File: src/rtl/das_accumulator.sv
`default_nettype none
// ============================================================================
// Module   : das_accumulator
// Purpose  : Delay-and-sum beamformer accumulator. Takes a time-multiplexed
//            stream of already-delayed channel samples (one channel per valid
//            beat), applies a programmable signed apodization weight per
//            channel and sums the products over a frame of CHANNELS samples.
//            One beam sample is emitted per complete frame.
// Revision : 1.0 - initial release
// ----------------------------------------------------------------------------
// Ports
//   clk        : clock, rising edge
//   reset      : asynchronous reset, active low
//   din        : signed delayed sample
//   din_valid  : din qualifier
//   din_first  : marks channel 0 of a frame (qualified by din_valid)
//   w_we       : weight write strobe
//   w_addr     : weight index
//   w_data     : signed weight value
//   dout       : signed beam sum, held between frames
//   dout_valid : one-cycle pulse when dout is updated
//   frame_err  : one-cycle pulse on a framing violation
//   busy       : high while a frame is partially accepted
// ============================================================================
module das_accumulator #(
  parameter  int DATA_WIDTH   = 16,
  parameter  int CHANNELS     = 8,
  parameter  int WEIGHT_WIDTH = 8,
  localparam int CH_BITS      = $clog2(CHANNELS),
  localparam int OUT_WIDTH    = DATA_WIDTH + WEIGHT_WIDTH + CH_BITS
) (
  input  logic                           clk,
  input  logic                           reset,
  input  logic signed [DATA_WIDTH-1:0]   din,
  input  logic                           din_valid,
  input  logic                           din_first,
  input  logic                           w_we,
  input  logic        [CH_BITS-1:0]      w_addr,
  input  logic signed [WEIGHT_WIDTH-1:0] w_data,
  output logic signed [OUT_WIDTH-1:0]    dout,
  output logic                           dout_valid,
  output logic                           frame_err,
  output logic                           busy
);

  localparam int PROD_WIDTH = DATA_WIDTH + WEIGHT_WIDTH;

  typedef enum logic [0:0] {
    IDLE  = 1'b0,
    ACCUM = 1'b1
  } state_t;

  state_t                         state;
  logic        [CH_BITS-1:0]      ch_cnt;
  logic signed [WEIGHT_WIDTH-1:0] weight [CHANNELS];

  // --------------------------------------------------------------------------
  // Sample acceptance. A din_first beat always starts a new frame at channel
  // 0 (in ACCUM this also abandons the partial frame); a plain beat is only
  // taken while a frame is open.
  // --------------------------------------------------------------------------
  logic                          start;
  logic                          cont;
  logic                          accept;
  logic        [CH_BITS-1:0]     ch_sel;
  logic                          last_ch;
  logic signed [PROD_WIDTH-1:0]  prod_next;

  assign start     = din_valid & din_first;
  assign cont      = din_valid & ~din_first & (state == ACCUM);
  assign accept    = start | cont;
  assign ch_sel    = start ? '0 : ch_cnt;
  assign last_ch   = (ch_sel == CH_BITS'(CHANNELS - 1));
  // Weight is read before the edge, so a same-edge write is seen only by
  // later samples.
  assign prod_next = din * weight[ch_sel];

  // --------------------------------------------------------------------------
  // Weight register file, reset to unity gain.
  // --------------------------------------------------------------------------
  generate
    for (genvar i = 0; i < CHANNELS; i++) begin : g_weight
      always_ff @(posedge clk or negedge reset) begin
        if (!reset) begin
          weight[i] <= WEIGHT_WIDTH'(1);
        end else if (w_we && (w_addr == CH_BITS'(i))) begin
          weight[i] <= w_data;
        end
      end
    end
  endgenerate

  // --------------------------------------------------------------------------
  // Framing FSM
  // --------------------------------------------------------------------------
  always_ff @(posedge clk or negedge reset) begin
    if (!reset) begin
      state     <= IDLE;
      ch_cnt    <= '0;
      frame_err <= 1'b0;
    end else begin
      // Violation: orphan sample while idle, or restart inside a frame.
      frame_err <= din_valid & (din_first ? (state == ACCUM) : (state == IDLE));
      if (accept) begin
        if (last_ch) begin
          state  <= IDLE;
          ch_cnt <= '0;
        end else begin
          state  <= ACCUM;
          ch_cnt <= ch_sel + CH_BITS'(1);
        end
      end
    end
  end

  assign busy = (state == ACCUM);

  // --------------------------------------------------------------------------
  // Stage 1: weighted product
  // --------------------------------------------------------------------------
  logic signed [PROD_WIDTH-1:0] prod;
  logic                         p_valid;
  logic                         p_first;
  logic                         p_last;

  always_ff @(posedge clk or negedge reset) begin
    if (!reset) begin
      prod    <= '0;
      p_valid <= 1'b0;
      p_first <= 1'b0;
      p_last  <= 1'b0;
    end else begin
      p_valid <= accept;
      p_first <= accept & (ch_sel == '0);
      p_last  <= accept & last_ch;
      if (accept) begin
        prod <= prod_next;
      end
    end
  end

  // --------------------------------------------------------------------------
  // Stage 2: accumulate. Channel 0 overwrites acc, which is also how an
  // abandoned partial frame gets flushed.
  // --------------------------------------------------------------------------
  logic signed [OUT_WIDTH-1:0] prod_ext;
  logic signed [OUT_WIDTH-1:0] acc;
  logic                        a_last;

  assign prod_ext = {{CH_BITS{prod[PROD_WIDTH-1]}}, prod};

  always_ff @(posedge clk or negedge reset) begin
    if (!reset) begin
      acc    <= '0;
      a_last <= 1'b0;
    end else begin
      a_last <= p_valid & p_last;
      if (p_valid) begin
        acc <= p_first ? prod_ext : acc + prod_ext;
      end
    end
  end

  // --------------------------------------------------------------------------
  // Output register: captures the completed frame sum.
  // --------------------------------------------------------------------------
  always_ff @(posedge clk or negedge reset) begin
    if (!reset) begin
      dout       <= '0;
      dout_valid <= 1'b0;
    end else begin
      dout_valid <= a_last;
      if (a_last) begin
        dout <= acc;
      end
    end
  end

endmodule
`default_nettype wire

File: config.mk
export PLATFORM = asap7
export DESIGN_NAME = das_accumulator
export DESIGN_NICKNAME = d
export VERILOG_FILES = /design/src/rtl/das_accumulator.sv
export SDC_FILE = /design/constraint.sdc
export NUM_CORES = 1
export LEC_CHECK = 0
export BUFFER_PORTS_ARGS = -buffer_cell BUFx2_ASAP7_75t_R
export CAP_MARGIN = 20
export CORE_UTILIZATION = 25
export CORNER = BC
export CTS_CLUSTER_SIZE = 40
export DETAILED_ROUTE_END_ITERATION = 16
export GPL_TIMING_DRIVEN = 0
export PLACE_DENSITY = 0.46
export SYNTH_ARGS = -nofsm -noshare
export SYNTH_HDL_FRONTEND = slang
export SYNTH_SLANG_ARGS = --single-unit
File: constraint.sdc
# times in ps, capacitances in fF
create_clock -name clk -period 1680 [get_ports clk]
set_input_delay 0 -clock clk [delete_from_list [all_inputs] [get_ports clk]]
set_output_delay 0 -clock clk [all_outputs]
set_load 1 [all_outputs]
File: asap7_excerpts/config.mk
# Excerpt of asap7/config.mk
# The design's config.mk overrides what is set with ?=.
export DONT_USE_CELLS          = *x1p*_ASAP7* *xp*_ASAP7*
export DONT_USE_CELLS          += SDF* ICG*
export IO_PLACER_H             ?= M4
export IO_PLACER_V             ?= M5
export MIN_ROUTING_LAYER       ?= M2
export MIN_CLK_ROUTING_LAYER   ?= M4
export MAX_ROUTING_LAYER       ?= M7
File: asap7_excerpts/tech.lef
# Excerpt of asap7/lef/asap7_tech_1x_201209.lef
LAYER M2
  TYPE ROUTING ;
  DIRECTION HORIZONTAL ;
  WIDTH 0.018 ;
  PITCH 0.045 0.036 ;
END M2
LAYER M3
  TYPE ROUTING ;
  DIRECTION VERTICAL ;
  PITCH 0.036 ;
  WIDTH 0.018 ;
END M3
LAYER M4
  TYPE ROUTING ;
  DIRECTION HORIZONTAL ;
  PITCH 0.048 ;
  WIDTH 0.024 ;
END M4
LAYER M5
  TYPE ROUTING ;
  DIRECTION VERTICAL ;
  PITCH 0.048 ;
  WIDTH 0.024 ;
END M5
LAYER M6
  TYPE ROUTING ;
  DIRECTION HORIZONTAL ;
  PITCH 0.064 ;
  WIDTH 0.032 ;
END M6
LAYER M7
  TYPE ROUTING ;
  DIRECTION VERTICAL ;
  PITCH 0.064 ;
  WIDTH 0.032 ;
  TYPE ROUTING ;
  DIRECTION VERTICAL ;
END M7
# Excerpt of asap7/lef/asap7sc7p5t_28_R_1x_220121a.lef
SITE asap7sc7p5t
  CLASS CORE ;
  SIZE 0.054 BY 0.270 ;
END asap7sc7p5t
File: asap7_excerpts/setRC.tcl
# Excerpt of asap7/setRC.tcl
# kohm/um and fF/um, for estimates until the routed wires are extracted.
set_layer_rc -layer M2 -resistance 4.62311E-02 -capacitance 1.84542E-01
set_layer_rc -layer M3 -resistance 3.63251E-02 -capacitance 1.53955E-01
set_layer_rc -layer M4 -resistance 2.03083E-02 -capacitance 1.89434E-01
set_layer_rc -layer M5 -resistance 1.93005E-02 -capacitance 1.71593E-01
set_layer_rc -layer M6 -resistance 1.18619E-02 -capacitance 1.76146E-01
set_layer_rc -layer M7 -resistance 1.25311E-02 -capacitance 1.47030E-01
set_wire_rc -signal -resistance 3.23151E-02 -capacitance 1.73323E-01
set_wire_rc -clock -resistance 5.13971E-02 -capacitance 1.44549E-01
File: asap7_excerpts/cells.lib
/* Parts of the Liberty data used for synthesis and timing (excerpt, values as in the source). It
   holds, for a selection of cell families, the type with the most instances after synthesis of run
   1. Some cells of the worst setup path after layout of run 1 are included. Some of that path's
   arcs have their delay table, with only the index points near the path's slews and loads. Where
   several tables fit an arc's edges, the slowest sets its delay; tables that set no delay on this
   path are left out. Units and nominal conditions, the same in each file, are given once.
   Everything else is left out. */
/* asap7/lib/NLDM/asap7sc7p5t_AO_RVT_FF_nldm_211120.lib.gz */
library (asap7sc7p5t_AO_RVT_FF_nldm_211120) {
  delay_model : table_lookup;
  capacitive_load_unit (1,ff);
  leakage_power_unit : "1pW";
  time_unit : "1ps";
  voltage_unit : "1V";
  input_threshold_pct_fall : 50;
  input_threshold_pct_rise : 50;
  nom_temperature : 0;
  nom_voltage : 0.77;
  output_threshold_pct_fall : 50;
  output_threshold_pct_rise : 50;
  slew_lower_threshold_pct_fall : 10;
  slew_lower_threshold_pct_rise : 10;
  slew_upper_threshold_pct_fall : 90;
  slew_upper_threshold_pct_rise : 90;
  operating_conditions (PVT_0P77V_0C) {
    process : 1;
    temperature : 0;
    voltage : 0.77;
  }
  lu_table_template (delay_template_7x7_x1) {
    variable_1 : input_net_transition;
    variable_2 : total_output_net_capacitance;
  }
  cell (AO221x1_ASAP7_75t_R) {
    area : 0.1458;
    pin (Y) {
      direction : output;
      function : "(A1 * A2) + (B1 * B2) + (C)";
      timing () {
        related_pin : "C";
        timing_sense : positive_unate;
        timing_type : combinational;
        when : "(A1 * !A2 * B1 * !B2)";
        cell_fall (delay_template_7x7_x1) {
          index_1 ("5, 10, 20");
          index_2 ("0.72, 1.44, 2.88");
          values ( \
            "20.9785, 23.5442, 27.8095", \
            "22.1031, 24.6781, 28.9409", \
            "24.3661, 26.9338, 31.2034" \
          );
        }
      }
    }
    pin (A1) {
      direction : input;
      capacitance : 0.524398;
    }
    pin (A2) {
      direction : input;
      capacitance : 0.490212;
    }
    pin (B1) {
      direction : input;
      capacitance : 0.570435;
    }
    pin (B2) {
      direction : input;
      capacitance : 0.537586;
    }
    pin (C) {
      direction : input;
      capacitance : 0.534412;
    }
  }
}
/* asap7/lib/NLDM/asap7sc7p5t_INVBUF_RVT_FF_nldm_220122.lib.gz */
library (asap7sc7p5t_INVBUF_RVT_FF_nldm_211120) {
  cell (INVx1_ASAP7_75t_R) {
    area : 0.04374;
    leakage_power () {
      value : 32.6162;
    }
    pin (Y) {
      direction : output;
      function : "!A";
    }
    pin (A) {
      direction : input;
      capacitance : 0.683716;
    }
  }
}
/* asap7/lib/NLDM/asap7sc7p5t_SIMPLE_RVT_FF_nldm_211120.lib.gz */
library (asap7sc7p5t_SIMPLE_RVT_FF_nldm_250407) {
  lu_table_template (delay_template_7x7) {
    variable_1 : input_net_transition;
    variable_2 : total_output_net_capacitance;
  }
  cell (MAJx2_ASAP7_75t_R) {
    area : 0.13122;
    pin (Y) {
      direction : output;
      function : "(A * B) + (A * C) + (B * C)";
      timing () {
        related_pin : "C";
        timing_sense : positive_unate;
        timing_type : combinational;
        when : "(!A * B)";
        cell_fall (delay_template_7x7) {
          index_1 ("5, 10, 20");
          index_2 ("1.44, 2.88");
          values ( \
            "19.4787, 22.0238", \
            "20.8327, 23.3755", \
            "23.2751, 25.8125" \
          );
        }
      }
    }
    pin (A) {
      direction : input;
      capacitance : 0.660089;
    }
    pin (B) {
      direction : input;
      capacitance : 1.2507;
    }
    pin (C) {
      direction : input;
      capacitance : 1.07706;
    }
  }
  cell (NAND2x1_ASAP7_75t_R) {
    area : 0.08748;
    cell_leakage_power : 73.0228;
    leakage_power () {
      value : 73.0228;
    }
    pin (Y) {
      direction : output;
      function : "(!A) + (!B)";
    }
    pin (A) {
      direction : input;
      capacitance : 1.07898;
    }
    pin (B) {
      direction : input;
      capacitance : 1.08055;
    }
  }
  cell (NOR3x1_ASAP7_75t_R) {
    area : 0.16038;
    pin (Y) {
      direction : output;
      function : "(!A * !B * !C)";
      timing () {
        related_pin : "C";
        timing_sense : negative_unate;
        timing_type : combinational;
        cell_fall (delay_template_7x7) {
          index_1 ("10, 20");
          index_2 ("2.88, 5.76");
          values ( \
            "16.4296, 23.3485", \
            "19.5794, 26.5266" \
          );
        }
      }
    }
    pin (A) {
      direction : input;
      capacitance : 1.43523;
    }
    pin (B) {
      direction : input;
      capacitance : 1.39649;
    }
    pin (C) {
      direction : input;
      capacitance : 1.3572;
    }
  }
  cell (XOR2x2_ASAP7_75t_R) {
    area : 0.16038;
    pin (Y) {
      direction : output;
      function : "(A * !B) + (!A * B)";
      timing () {
        related_pin : "B";
        timing_sense : non_unate;
        timing_type : combinational;
        cell_rise (delay_template_7x7) {
          index_1 ("80, 160");
          index_2 ("1.44, 2.88, 5.76, 11.52");
          values ( \
            "39.2371, 41.8523, 46.3264, 54.3679", \
            "48.7828, 51.403, 55.8866, 63.9474" \
          );
        }
      }
    }
    pin (A) {
      direction : input;
      capacitance : 0.995826;
    }
    pin (B) {
      direction : input;
      capacitance : 1.08174;
    }
  }
}
/* asap7/lib/NLDM/asap7sc7p5t_SEQ_RVT_FF_nldm_220123.lib */
library (asap7sc7p5t_SEQ_RVT_FF_nldm_220123) {
  cell (DFFASRHQNx1_ASAP7_75t_R) {
    area : 0.37908;
    leakage_power () {
      value : 190.671;
    }
    pin (QN) {
      direction : output;
      function : "IQN";
    }
    pin (CLK) {
      direction : input;
      capacitance : 0.503152;
    }
    pin (D) {
      direction : input;
      capacitance : 0.623429;
    }
    pin (RESETN) {
      direction : input;
      capacitance : 0.802909;
    }
    pin (SETN) {
      direction : input;
      capacitance : 1.16446;
    }
    ff (IQN,IQNN) {
      clear : "!SETN";
      clocked_on : "CLK";
      next_state : "!D";
      preset : "!RESETN";
    }
  }
}
[The excerpt's cells in the synthesized netlist of run 1]
Instances and area
  INVx1: number 256, total area 11.197 um2
  DFFASRHQNx1: number 152, total area 57.620 um2
  NAND2x1: number 123, total area 10.760 um2
  MAJx2: number 42, total area 5.511 um2
  XOR2x2: number 37, total area 5.934 um2
  AO221x1: number 11, total area 1.604 um2
  NOR3x1: number 6, total area 0.962 um2
  other types (41): number 992, total area 108.971 um2
  all cells: number 1619, total area 202.560 um2

[Worst setup path after layout of run 1, arc by arc]
With extracted wires. A load is pins plus wire; the timer also models wire resistance, so a delay can differ from the table's value at that load.
Launch
  kind: reg-to-reg
  clock arrival at the launching flip-flop: 63.4 ps
Arcs
  DFFASRHQNx1: timing arc CLK to QN, edges rise to fall, wire delay to the input 0.0 ps, input transition 9.6 ps, fanout 7, output load 7.40 fF, cell delay 61.3 ps
  AOI21x1: timing arc B to Y, edges fall to rise, wire delay to the input 1.6 ps, input transition 51.4 ps, fanout 3, output load 2.97 fF, cell delay 25.3 ps
  BUFx2: timing arc A to Y, edges rise to rise, wire delay to the input 0.1 ps, input transition 31.5 ps, fanout 10, output load 10.08 fF, cell delay 31.1 ps
  OAI21x1: timing arc B to Y, edges rise to fall, wire delay to the input 0.5 ps, input transition 34.7 ps, fanout 1, output load 0.71 fF, cell delay 11.4 ps
  AO221x1: timing arc C to Y, edges fall to fall, wire delay to the input 0.1 ps, input transition 13.2 ps, fanout 2, output load 2.55 fF, cell delay 28.5 ps
  OA21x2: timing arc B to Y, edges fall to fall, wire delay to the input 0.4 ps, input transition 18.5 ps, fanout 4, output load 3.63 fF, cell delay 19.6 ps
  BUFx2: timing arc A to Y, edges fall to fall, wire delay to the input 0.2 ps, input transition 14.3 ps, fanout 10, output load 9.83 fF, cell delay 26.4 ps
  BUFx2: timing arc A to Y, edges fall to fall, wire delay to the input 2.0 ps, input transition 30.0 ps, fanout 10, output load 9.16 fF, cell delay 30.3 ps
  AND2x2: timing arc B to Y, edges fall to fall, wire delay to the input 0.9 ps, input transition 27.7 ps, fanout 1, output load 1.83 fF, cell delay 21.2 ps
  FAx1: timing arc CI to SN, edges fall to fall, wire delay to the input 0.1 ps, input transition 8.7 ps, fanout 1, output load 0.77 fF, cell delay 27.9 ps
  INVx1: timing arc A to Y, edges fall to rise, wire delay to the input 0.1 ps, input transition 20.9 ps, fanout 1, output load 1.73 fF, cell delay 12.6 ps
  FAx1: timing arc CI to SN, edges rise to fall, wire delay to the input 0.1 ps, input transition 15.8 ps, fanout 1, output load 0.85 fF, cell delay 30.9 ps
  [... 4 more ...]
  FAx1: timing arc B to CON, edges fall to rise, wire delay to the input 0.1 ps, input transition 17.5 ps, fanout 6, output load 6.55 fF, cell delay 48.1 ps
  FAx1: timing arc CON to SN, edges rise to fall, wire delay to the input 0.0 ps, input transition 91.2 ps, fanout 4, output load 6.22 fF, cell delay 47.4 ps
  XOR2x2: timing arc B to Y, edges fall to rise, wire delay to the input 1.6 ps, input transition 126.5 ps, fanout 3, output load 3.08 fF, cell delay 47.6 ps
  AND5x1: timing arc E to Y, edges rise to rise, wire delay to the input 0.2 ps, input transition 15.8 ps, fanout 1, output load 1.43 fF, cell delay 32.5 ps
  NOR3x1: timing arc C to Y, edges rise to fall, wire delay to the input 0.1 ps, input transition 16.2 ps, fanout 3, output load 3.05 fF, cell delay 18.6 ps
  AO222x2: timing arc A1 to Y, edges fall to fall, wire delay to the input 0.6 ps, input transition 24.6 ps, fanout 2, output load 1.83 fF, cell delay 34.4 ps
  AO221x1: timing arc B1 to Y, edges fall to fall, wire delay to the input 0.3 ps, input transition 12.4 ps, fanout 1, output load 0.69 fF, cell delay 20.7 ps
  AND3x1: timing arc B to Y, edges fall to fall, wire delay to the input 0.1 ps, input transition 9.3 ps, fanout 2, output load 2.39 fF, cell delay 16.4 ps
  MAJx2: timing arc C to Y, edges fall to fall, wire delay to the input 0.3 ps, input transition 14.5 ps, fanout 1, output load 1.16 fF, cell delay 21.4 ps
  MAJx2: timing arc C to Y, edges fall to fall, wire delay to the input 0.1 ps, input transition 9.8 ps, fanout 1, output load 1.04 fF, cell delay 20.1 ps
  XNOR2x2: timing arc B to Y, edges fall to rise, wire delay to the input 0.1 ps, input transition 9.4 ps, fanout 1, output load 2.48 fF, cell delay 22.9 ps
  AO21x1: timing arc A2 to Y, edges rise to rise, wire delay to the input 0.8 ps, input transition 12.5 ps, fanout 1, output load 0.79 fF, cell delay 14.5 ps
End of the path
  arrival time: 803.7 ps
  required time: 1724.1 ps
  path slack: 920.4 ps

==> metrics, run 1 <==
outcome=finished, final reports clean; Setup CP Type=flip-flop to flip-flop; CP Data Required Time=1724 ps; number of global-route vias before repair=13400; Hold/Removal Path Class=input port to asynchronous set/reset pin; slowest CP cell=FAx1; final wirelength=4940 um; total CTS buffers=17; most frequent cell after synthesis=INVx1; clk buf depth=2; adder-cell share of the synthesized area=12.1%; Nets=2025; Worst-Margin Slew=164 ps; Final Setup Violations=0; first-pass GRT wire length=7620 um; Antenna Cells=0; CP endpoint kind=flip-flop; pin count of the biggest net entering global routing=66; asr flop ratio synth=100%; min cycle time layout=760 ps; Compound-Gate Fraction of Synth Area=19.9%; Hold Vio Cnt, Final=0; Distinct cells, synth=48; I/O pins=62; slowest stage delay, CP=96 ps; clock-pin slew on the worst setup and hold paths=12 ps; Post-DP HPWL=3810 um; Synth top area share=28.4%; CTS tree=built; crit start category=flip-flop; drc violations=0; FF/Latch Area=57.6 sq um; share of cells above drive strength 1=35.5%; Initial Utilization=25.2%; RSZ-0062 raised after global routing=false; Die X-Extent=30.5 um; Netlist Area Pre-Place=203 sq um; Post-DRT Antenna Nets=0; setup TNS=0 ps; crit path max fanout=10; syn_area_per_cell=0.125 sq um; Clock Latency Late Sink=67 ps; port bufs=47; grt total ovfl=0; YS warnings=1; dominant cells by area after synthesis=DFFASRHQNx1, FAx1, INVx1, NAND2x1, AO21x1; Final Instance Count excl. Fillers=2175; dpl cells=2082; number of DRC markers in iteration 0=223; area grow syn2layout=14.9%; Die H=30.5 um; max_slew headroom=48.8%; vias after detailed routing=14600; Final period util=45.2%; die area=928 sq um; area share of and/or/nand/nor cells after synthesis=22.7%; vias per inst=6.73; wire per inst=2.27 um; Multi-input gate area=125 sq um; Max Fclk=1.32 GHz; MaxCap Viol Count=0; htree depth=4; DRT Pass-1 Iters=4; Root Driver=BUFx8; Fillers=3792; synth cell count leaders=INVx1, DFFASRHQNx1, NAND2x1; main combinational cell family by area after synthesis=simple AND/OR/NAND/NOR gates; Site Rows=105; Num Clock Sinks=152; dominant cell type by area after synthesis=DFFASRHQNx1; Final GP Congestion=0.570; synthesized flop and latch total=152; Core Region=805 sq um; most used flip-flop cell after synthesis=DFFASRHQNx1; post-CTS resize count=0; most used cell, CP=FAx1; clk_skew=11.3 ps; post-synthesis sequential area ratio=28.4%; post-synthesis xor/xnor area fraction=6.91%; CP arrival=804 ps; Cells after Synth=1619; Tot GR Track Use=6.54%; Max Slew Vio Count=0
## layout make-up
cell class | count | area share [%]
Buffer | 115 | 3.81
Clock buffer | 23 | 2.74
Clock inverter | 8 | 0.401
Inverter | 258 | 4.86
Multi-Input combinational cell | 1093 | 53.6
Sequential cell | 152 | 24.8
Tap cell | 263 | 3.29
Tie cell | 152 | 2.86
Timing Repair Buffer | 111 | 3.70
## sequential cells by signal (all words and copies together), names as in the netlist, 3 cells and up
signal / count
acc: 27
prod: 24
ch_cnt: 3
dout: 27
weight: 64
## through the flow
| step | area (sq um) | worst slack [ps] | utilization [%] | hold WS [ps] |
|---|---|---|---|---|
| floorplan | 209 | 1005 | - | -25.8 |
| global placement | 220 | 930 | 27.4 | 24.3 |
| finish | 233 | 920 | 28.9 | 0.360 |
| detailed placement | 221 | 928 | 27.4 | 18.0 |
| CTS | 233 | 924 | 28.9 | 1.91 |
| global route | 233 | 891 | 28.9 | 0.511 |
## worst paths after layout
| kind | slack (ps) | start | cells past startpoint | end |
|---|---|---|---|---|
| hold reg to reg | 36 | p_last$_DFF_PN0_ | 1 | a_last$_DFF_PN0_ |
| setup reg to reg | 920 | ch_cnt[2]$_DFFE_PN0P_ | 25 | prod[22]$_DFFE_PN0P_ |
| setup / recovery | 920 | ch_cnt[2]$_DFFE_PN0P_ | 25 | prod[22]$_DFFE_PN0P_ |
| max in group asynchronous | 1529 | reset | 6 | acc[12]$_DFFE_PN0P_ |
| min in group clk | 2 | din_first | 6 | prod[5]$_DFFE_PN0P_ |
| hold / removal | 0.4 | reset | 4 | weight[38]$_DFFE_PN0P_ |
## what timing repair did
action	4_1_cts	5_1_grt
setup buffers	0	0
hold endpoints to repair	134	4
hold buffers	60	2
endpoints found under the setup margin	0	0
## placed cells by master (no fill, tap or decap), types with 4 or more instances in the layout
cell	n
OR2x2	32
NOR2x1	88
NAND2x1	123
NOR3x1	6
AO221x1	11
FAx1	93
OAI22x1	17
TIEHIx1	152
AO21x1	119
MAJx2	42
AND4x1	14
AOI211x1	4
OR3x1	22
OA211x2	30
AOI22x1	16
BUFx2	213
XNOR2x2	47
INVx1	256
BUFx8	4
AND3x1	90
OA22x2	6
OAI21x1	27
AO22x1	11
BUFx6f	5
AND2x2	111
OA21x2	94
AOI21x1	8
BUFx3	5
OR4x1	12
DFFASRHQNx1	152
OA222x2	6
BUFx16f	18
NAND3x1	4
XOR2x2	37
## routing by layer
metal | vias to the layer above | GRT usage, % | wire length [um] | share of wire, %
M7 | - | 0 | 0 | 0
M6 | 0 | 0 | 0 | 0
M5 | 0 | 0.919 | 53 | 1.1
M4 | 54 | 1.35 | 290 | 5.9
M3 | 631 | 13.4 | 2490 | 50
M2 | 8511 | 16.0 | 2100 | 43
M1 | 5445 | - | - | -
## worst max-delay path, delay by kind of cell (launching register included)
family / cells / cell delay (ps)
buffers and inverters: 6 / 129
xor gates and xnor gates: 2 / 71
and+or+nand+nor: 4 / 89
adders and majority gates: 6 / 225
AOI/OAI and AO/OA: 7 / 154
DFF: 1 / 61
## logic make-up after synthesis
group           Yosys count
simple gates            509
buf+inv                 373
compound gates          362
flops                   152
fa+ha+maj               135
xor+xnor                 87
other cells               1
Power of run 1 is left out: the tool's default activity adds up to more than one toggle a clock period on the data nets, which glitch-free logic cannot reach.
==> run 2: changes to the inputs <==
==> constraint.sdc (replaced) <==
# times in ps, capacitances in fF
create_clock -name clk -period 760 [get_ports clk]
set_input_delay 0 -clock clk [delete_from_list [all_inputs] [get_ports clk]]
set_output_delay 0 -clock clk [all_outputs]
set_load 1 [all_outputs]
==> run 2 against run 1 <==
Compared with the run above: critical path depth increased by 1; fmax up 4.3%; first-iteration DRC count is 11% higher; critical endpoint unchanged.
==> metrics, run 2 (synthesis results as in run 1) <==
share of cells above drive strength 1=35.9%; Hold Vio Cnt, Final=0; Final Worst Setup Slack=31.5 ps; crit path max fanout=10; commonest non-fill, non-tap cell in the layout=INVx1; Clock Latency Late Sink=68 ps; wire per inst=2.26 um; CP endpoint kind=flip-flop; RSZ-0062 raised after global routing=false; Crit path max-delay family=adder cells; min cycle time layout=728 ps; CP Data Required Time=804 ps; Largest Register=weight; CTS tree=built; WL M3=2490 um; Num Clock Sinks=152; Worst R2R Setup Slack=32 ps; Core Region=805 sq um; most frequent cells in the layout=INVx1, BUFx2, DFFASRHQNx1, TIEHIx1, NAND2x1; Site Rows=105; Die X-Extent=30.5 um; number of DRC markers in iteration 0=247; MaxCap Viol Count=0; final wirelength=4950 um; Worst-Margin Slew=164 ps; drc violations=0; Setup CP Type=flip-flop to flip-flop; I/O pins=62; port bufs=47; setup TNS=0 ps; Final GP Congestion=0.570; number of global-route vias before repair=13400; Register-to-Register Path Depth=26; max reg flops=64; clock-pin slew on the worst setup and hold paths=12 ps; DRT Pass-1 Iters=4; Tot GR Track Use=6.54%; RR Endpoint=prod[22]$_DFFE_PN0P_; Final period util=95.9%; Hold/Removal Path Class=input port to asynchronous set/reset pin; area grow syn2layout=15.5%; Critical R2R Launch=ch_cnt[0]$_DFFE_PN0P_; slowest stage delay, CP=66 ps; first-pass GRT wire length=7620 um; Post-DP HPWL=3810 um; most used cell, CP=FAx1; vias per inst=6.74; M4 WL=282 um; post-CTS resize count=0; Buf/Inv on CP=8; DP Worst Slack=7.99 ps; grt total ovfl=0; htree depth=4; total CTS buffers=17; Post-DRT Antenna Nets=0; Nets=2039; largest registers=weight (64), acc (27), dout (27); Final Util=29.1%; crit start category=flip-flop; die area=928 sq um; vias after detailed routing=14800; slowest CP cell=FAx1; clk buf depth=2; M2 Wirelength=2120 um; pin count of the biggest net entering global routing=66; Initial Utilization=25.2%; clk_skew=11.8 ps; Final Setup Violations=0; Antenna Cells=0; Root Driver=BUFx8; max_slew headroom=48.8%; CP arrival=773 ps; Max Slew Vio Count=0; Max Fclk=1.37 GHz; outcome=finished, final reports clean; Die H=30.5 um
==> run 2: cell types whose count changed in the layout (fill, tap and decap cells not counted) <==
cell,before,now
BUFx3,5,20
BUFx2,213,212
==> run 2: layout make-up <==
cell class                      count  area, sq um
Sequential cell                   152         57.6
Clock buffer                       23         6.37
Clock inverter                      8        0.933
Inverter                          258         11.3
Tie cell                          152         6.65
Tap cell                          263         7.67
Buffer                            114         8.79
Multi-Input combinational cell   1093          125
Fill cell                        3807          571
Timing Repair Buffer              126         9.93
==> run 2: worst register-to-register path, delay by kind of cell, from the launching register on <==
family / cells / stage delay, ps
compound gates: 6 / 153
xor+xnor: 2 / 54
fa+ha+maj: 6 / 202
buf+inv: 8 / 177
flops: 1 / 38
simple gates: 4 / 88
==> run 2: what timing repair did <==
| action | CTS | global route |
|---|---|---|
| setup buffers | 0 | 15 |
| endpoints found under the hold margin | 134 | 4 |
| setup endpoints to repair | 0 | 1 |
| hold buffers | 60 | 2 |
==> run 2: metal layers <==
layer	share of wire, %	vias up	track usage, %
M5	1.1	0	0.919
M7	0	-	0
M3	50	634	13.4
M1	-	5474	-
M2	43	8591	16.0
M4	5.7	56	1.35
M6	0	0	0
==> run 2: worst max-delay path by stage <==
| stage | startpoint | slack (ps) | end | depth (start not counted) |
|---|---|---|---|---|
| final | ch_cnt[0]$_DFFE_PN0P_ | 32 | prod[22]$_DFFE_PN0P_ | 26 |
| after detailed placement | ch_cnt[0]$_DFFE_PN0P_ | 8 | prod[22]$_DFFE_PN0P_ | 25 |
| after global placement | ch_cnt[0]$_DFFE_PN0P_ | 10 | prod[22]$_DFFE_PN0P_ | 26 |
| after CTS | ch_cnt[0]$_DFFE_PN0P_ | 4 | prod[22]$_DFFE_PN0P_ | 25 |
| after global routing | ch_cnt[0]$_DFFE_PN0P_ | 3 | prod[22]$_DFFE_PN0P_ | 26 |
| after floorplan | ch_cnt[2]$_DFFE_PN0P_ | 85 | prod[22]$_DFFE_PN0P_ | 25 |
==> run 2: per-stage QoR <==
step           cells  hold slack [ps]  cell area (sq um)
6_report        2189            0.542                234
5_1_grt         2189            0.511                234
4_1_cts         2173             1.91                233
3_5_place_dp    2082             18.0                221
3_3_place_gp    2080             24.3                220
2_1_floorplan   1770            -25.8                209
Power of run 2 is left out for the same reason.
==> run 3: changes to the inputs <==
--- a/config.mk
+++ b/config.mk
@@ -5,14 +5,15 @@
 export SDC_FILE = /design/constraint.sdc
 export NUM_CORES = 1
 export LEC_CHECK = 0
-export BUFFER_PORTS_ARGS = -buffer_cell BUFx2_ASAP7_75t_R
 export CAP_MARGIN = 20
 export CORE_UTILIZATION = 25
 export CORNER = BC
 export CTS_CLUSTER_SIZE = 40
 export DETAILED_ROUTE_END_ITERATION = 16
+export DONT_BUFFER_PORTS = 1
 export GPL_TIMING_DRIVEN = 0
 export PLACE_DENSITY = 0.46
+export SKIP_LAST_GASP = 1
 export SYNTH_ARGS = -nofsm -noshare
 export SYNTH_HDL_FRONTEND = slang
 export SYNTH_SLANG_ARGS = --single-unit
==> constraint.sdc (replaced) <==
# times in ps, capacitances in fF
create_clock -name clk -period 715 [get_ports clk]
set_input_delay 0 -clock clk [delete_from_list [all_inputs] [get_ports clk]]
set_output_delay 0 -clock clk [all_outputs]
set_load 1 [all_outputs]
==> run 3 against run 2 <==
Compared with the run above: register-to-register slack got worse by 6 ps; setup slack worse by 5.6 ps; wire length up 1.4%; clock skew down 5.4 ps; via count shrank 0.20%; non-clock buffer count decreased by 3; sequential cell count stayed put; fmax is 5.7% higher; design area barely moved; clock-buffer cell count shrank 1; critical endpoint unchanged.
==> metrics, run 3 (synthesis results as in run 1) <==
CP arrival=735 ps; Site Rows=105; MaxCap Viol Count=0; DRT Pass-1 Iters=4; number of global-route vias before repair=13600; Tot GR Track Use=6.62%; busiest grt layer=M2; GRT M3 Usage=13.5%; share of cells above drive strength 1=35.9%; Hold/Removal Path Class=input port to flip-flop; Hold Crit Start=w_data[1]; final instance area=234 sq um; area grow syn2layout=15.4%; total CTS buffers=17; I/O pins=62; port bufs=0; setup TNS=0 ps; Die H=30.5 um; M2 global-route usage=16.1%; CP Data Required Time=761 ps; M4 WL=274 um; Final period util=96.4%; Hold Vio Cnt, Final=0; Worst-Margin Slew=277 ps; Num Clock Sinks=152; final wirelength=5020 um; Initial Utilization=25.2%; max_slew headroom=13.3%; Final GP Congestion=0.568; Hold Slack=4.48 ps; wire per inst=2.29 um; Final Setup Violations=0; grt total ovfl=0; Antenna Cells=0; Largest Register=weight; WL M3=2500 um; die area=928 sq um; Core Region=805 sq um; number of DRC markers in iteration 0=329; Nets=2036; most frequent cells in the layout=INVx1, BUFx2, DFFASRHQNx1, TIEHIx1, NAND2x1; pin count of the biggest net entering global routing=75; Worst Hold Endpoint=weight[9]$_DFFE_PN0P_; outcome=finished, final reports clean; Post-DRT Antenna Nets=0; Setup CP Type=flip-flop to flip-flop; RR Endpoint=prod[22]$_DFFE_PN0P_; routing usage on M4=1.55%; vias after detailed routing=14700; Root Driver=BUFx8; crit start category=flip-flop; clk buf depth=2; Critical R2R Launch=ch_cnt[1]$_DFFE_PN0P_; Post-DP HPWL=3750 um; clock-pin slew on the worst setup and hold paths=10 ps; vias per inst=6.74; Clock Latency Late Sink=63 ps; RSZ-0062 raised after global routing=false; commonest non-fill, non-tap cell in the layout=INVx1; Worst Hold Depth=5; htree depth=4; Area after DPL=217 sq um; M2 Wirelength=2170 um; Fillers=3770; Register-to-Register Path Depth=26; Worst R2R Setup Slack=26 ps; Final Worst Setup Slack=25.9 ps; Max Slew Vio Count=0; crit path max fanout=10; drc violations=0; first-pass GRT wire length=7720 um; DP Worst Slack=-35.7 ps; max reg flops=64; clk_skew=6.32 ps; Die X-Extent=30.5 um; Max Fclk=1.45 GHz; largest registers=weight (64), acc (27), dout (27); min cycle time layout=689 ps; CP endpoint kind=flip-flop; CTS tree=built
run 3: cell count changes in the layout (fill, tap and decap cells not counted), sizes merged:
cell  before  now
INV      265  266
BUF      263  259
run 3: how the worst max path moves through the flow:
stage / startpoint / endpoint / slack (ps) / cells after the start
floorplan: ch_cnt[2]$_DFFE_PN0P_ / prod[22]$_DFFE_PN0P_ / 40 / 25
global route: ch_cnt[1]$_DFFE_PN0P_ / prod[22]$_DFFE_PN0P_ / 2 / 26
global placement: ch_cnt[2]$_DFFE_PN0P_ / prod[22]$_DFFE_PN0P_ / -36 / 25
detailed placement: ch_cnt[2]$_DFFE_PN0P_ / prod[22]$_DFFE_PN0P_ / -36 / 25
CTS: ch_cnt[0]$_DFFE_PN0P_ / prod[22]$_DFFE_PN0P_ / 0.1 / 29
finish: ch_cnt[1]$_DFFE_PN0P_ / prod[22]$_DFFE_PN0P_ / 26 / 26
run 3: area by class of cell:
class / instances / area (sq um) / share of cell area, %
multi-input cells: 1093 / 125 / 53.4
flip-flops and latches: 152 / 57.6 / 24.6
inverters: 258 / 11.3 / 4.85
repair buffers: 123 / 9.75 / 4.17
plain buffers: 114 / 8.89 / 3.80
well taps: 263 / 7.67 / 3.28
tie cells: 152 / 6.65 / 2.84
clock buffers: 22 / 6.14 / 2.63
clock inverters: 9 / 0.991 / 0.424
run 3: timing repair:
action                                  CTS  global route
pin swaps                                 6             7
hold endpoints to repair                230             0
setup buffers                            17            13
hold buffers                             92             0
endpoints found under the setup margin    1             1
gates cloned                              0             0
run 3: stage by stage:
| step | cells | utilization [%] |
|---|---|---|
| 4_1_cts | 2173 | 28.8 |
| 2_1_floorplan | 1770 | - |
| 6_report | 2186 | 29.0 |
| 5_1_grt | 2186 | 29.0 |
| 3_3_place_gp | 2033 | 26.9 |
| 3_5_place_dp | 2033 | 26.9 |
run 3: worst max-delay path, cell delays in order (launching register included):
cell and delay (ps):
DFFASRHQNx1 52, BUFx2 31, AO21x1 30, AO211x2 25, NAND3x1 21, BUFx2 31
AND3x1 25, FAx1 33, INVx1 13, FAx1 32, INVx1 15, FAx1 30
INVx1 13, FAx1 42, BUFx3 18, OR2x2 19, OA211x2 29, OAI21x1 8
AND5x1 32, NOR3x1 18, AO222x2 34, AO221x1 21, AND3x1 16, MAJx2 22
MAJx2 20, XNOR2x2 23, AO21x1 14
run 3: per-layer routing:
layer	vias to the layer above	share of wire, %
M6	0	0
M5	0	1.4
M1	5468	-
M2	8609	43
M4	53	5.5
M3	596	50
M7	-	0
Power of run 3 is left out for the same reason.
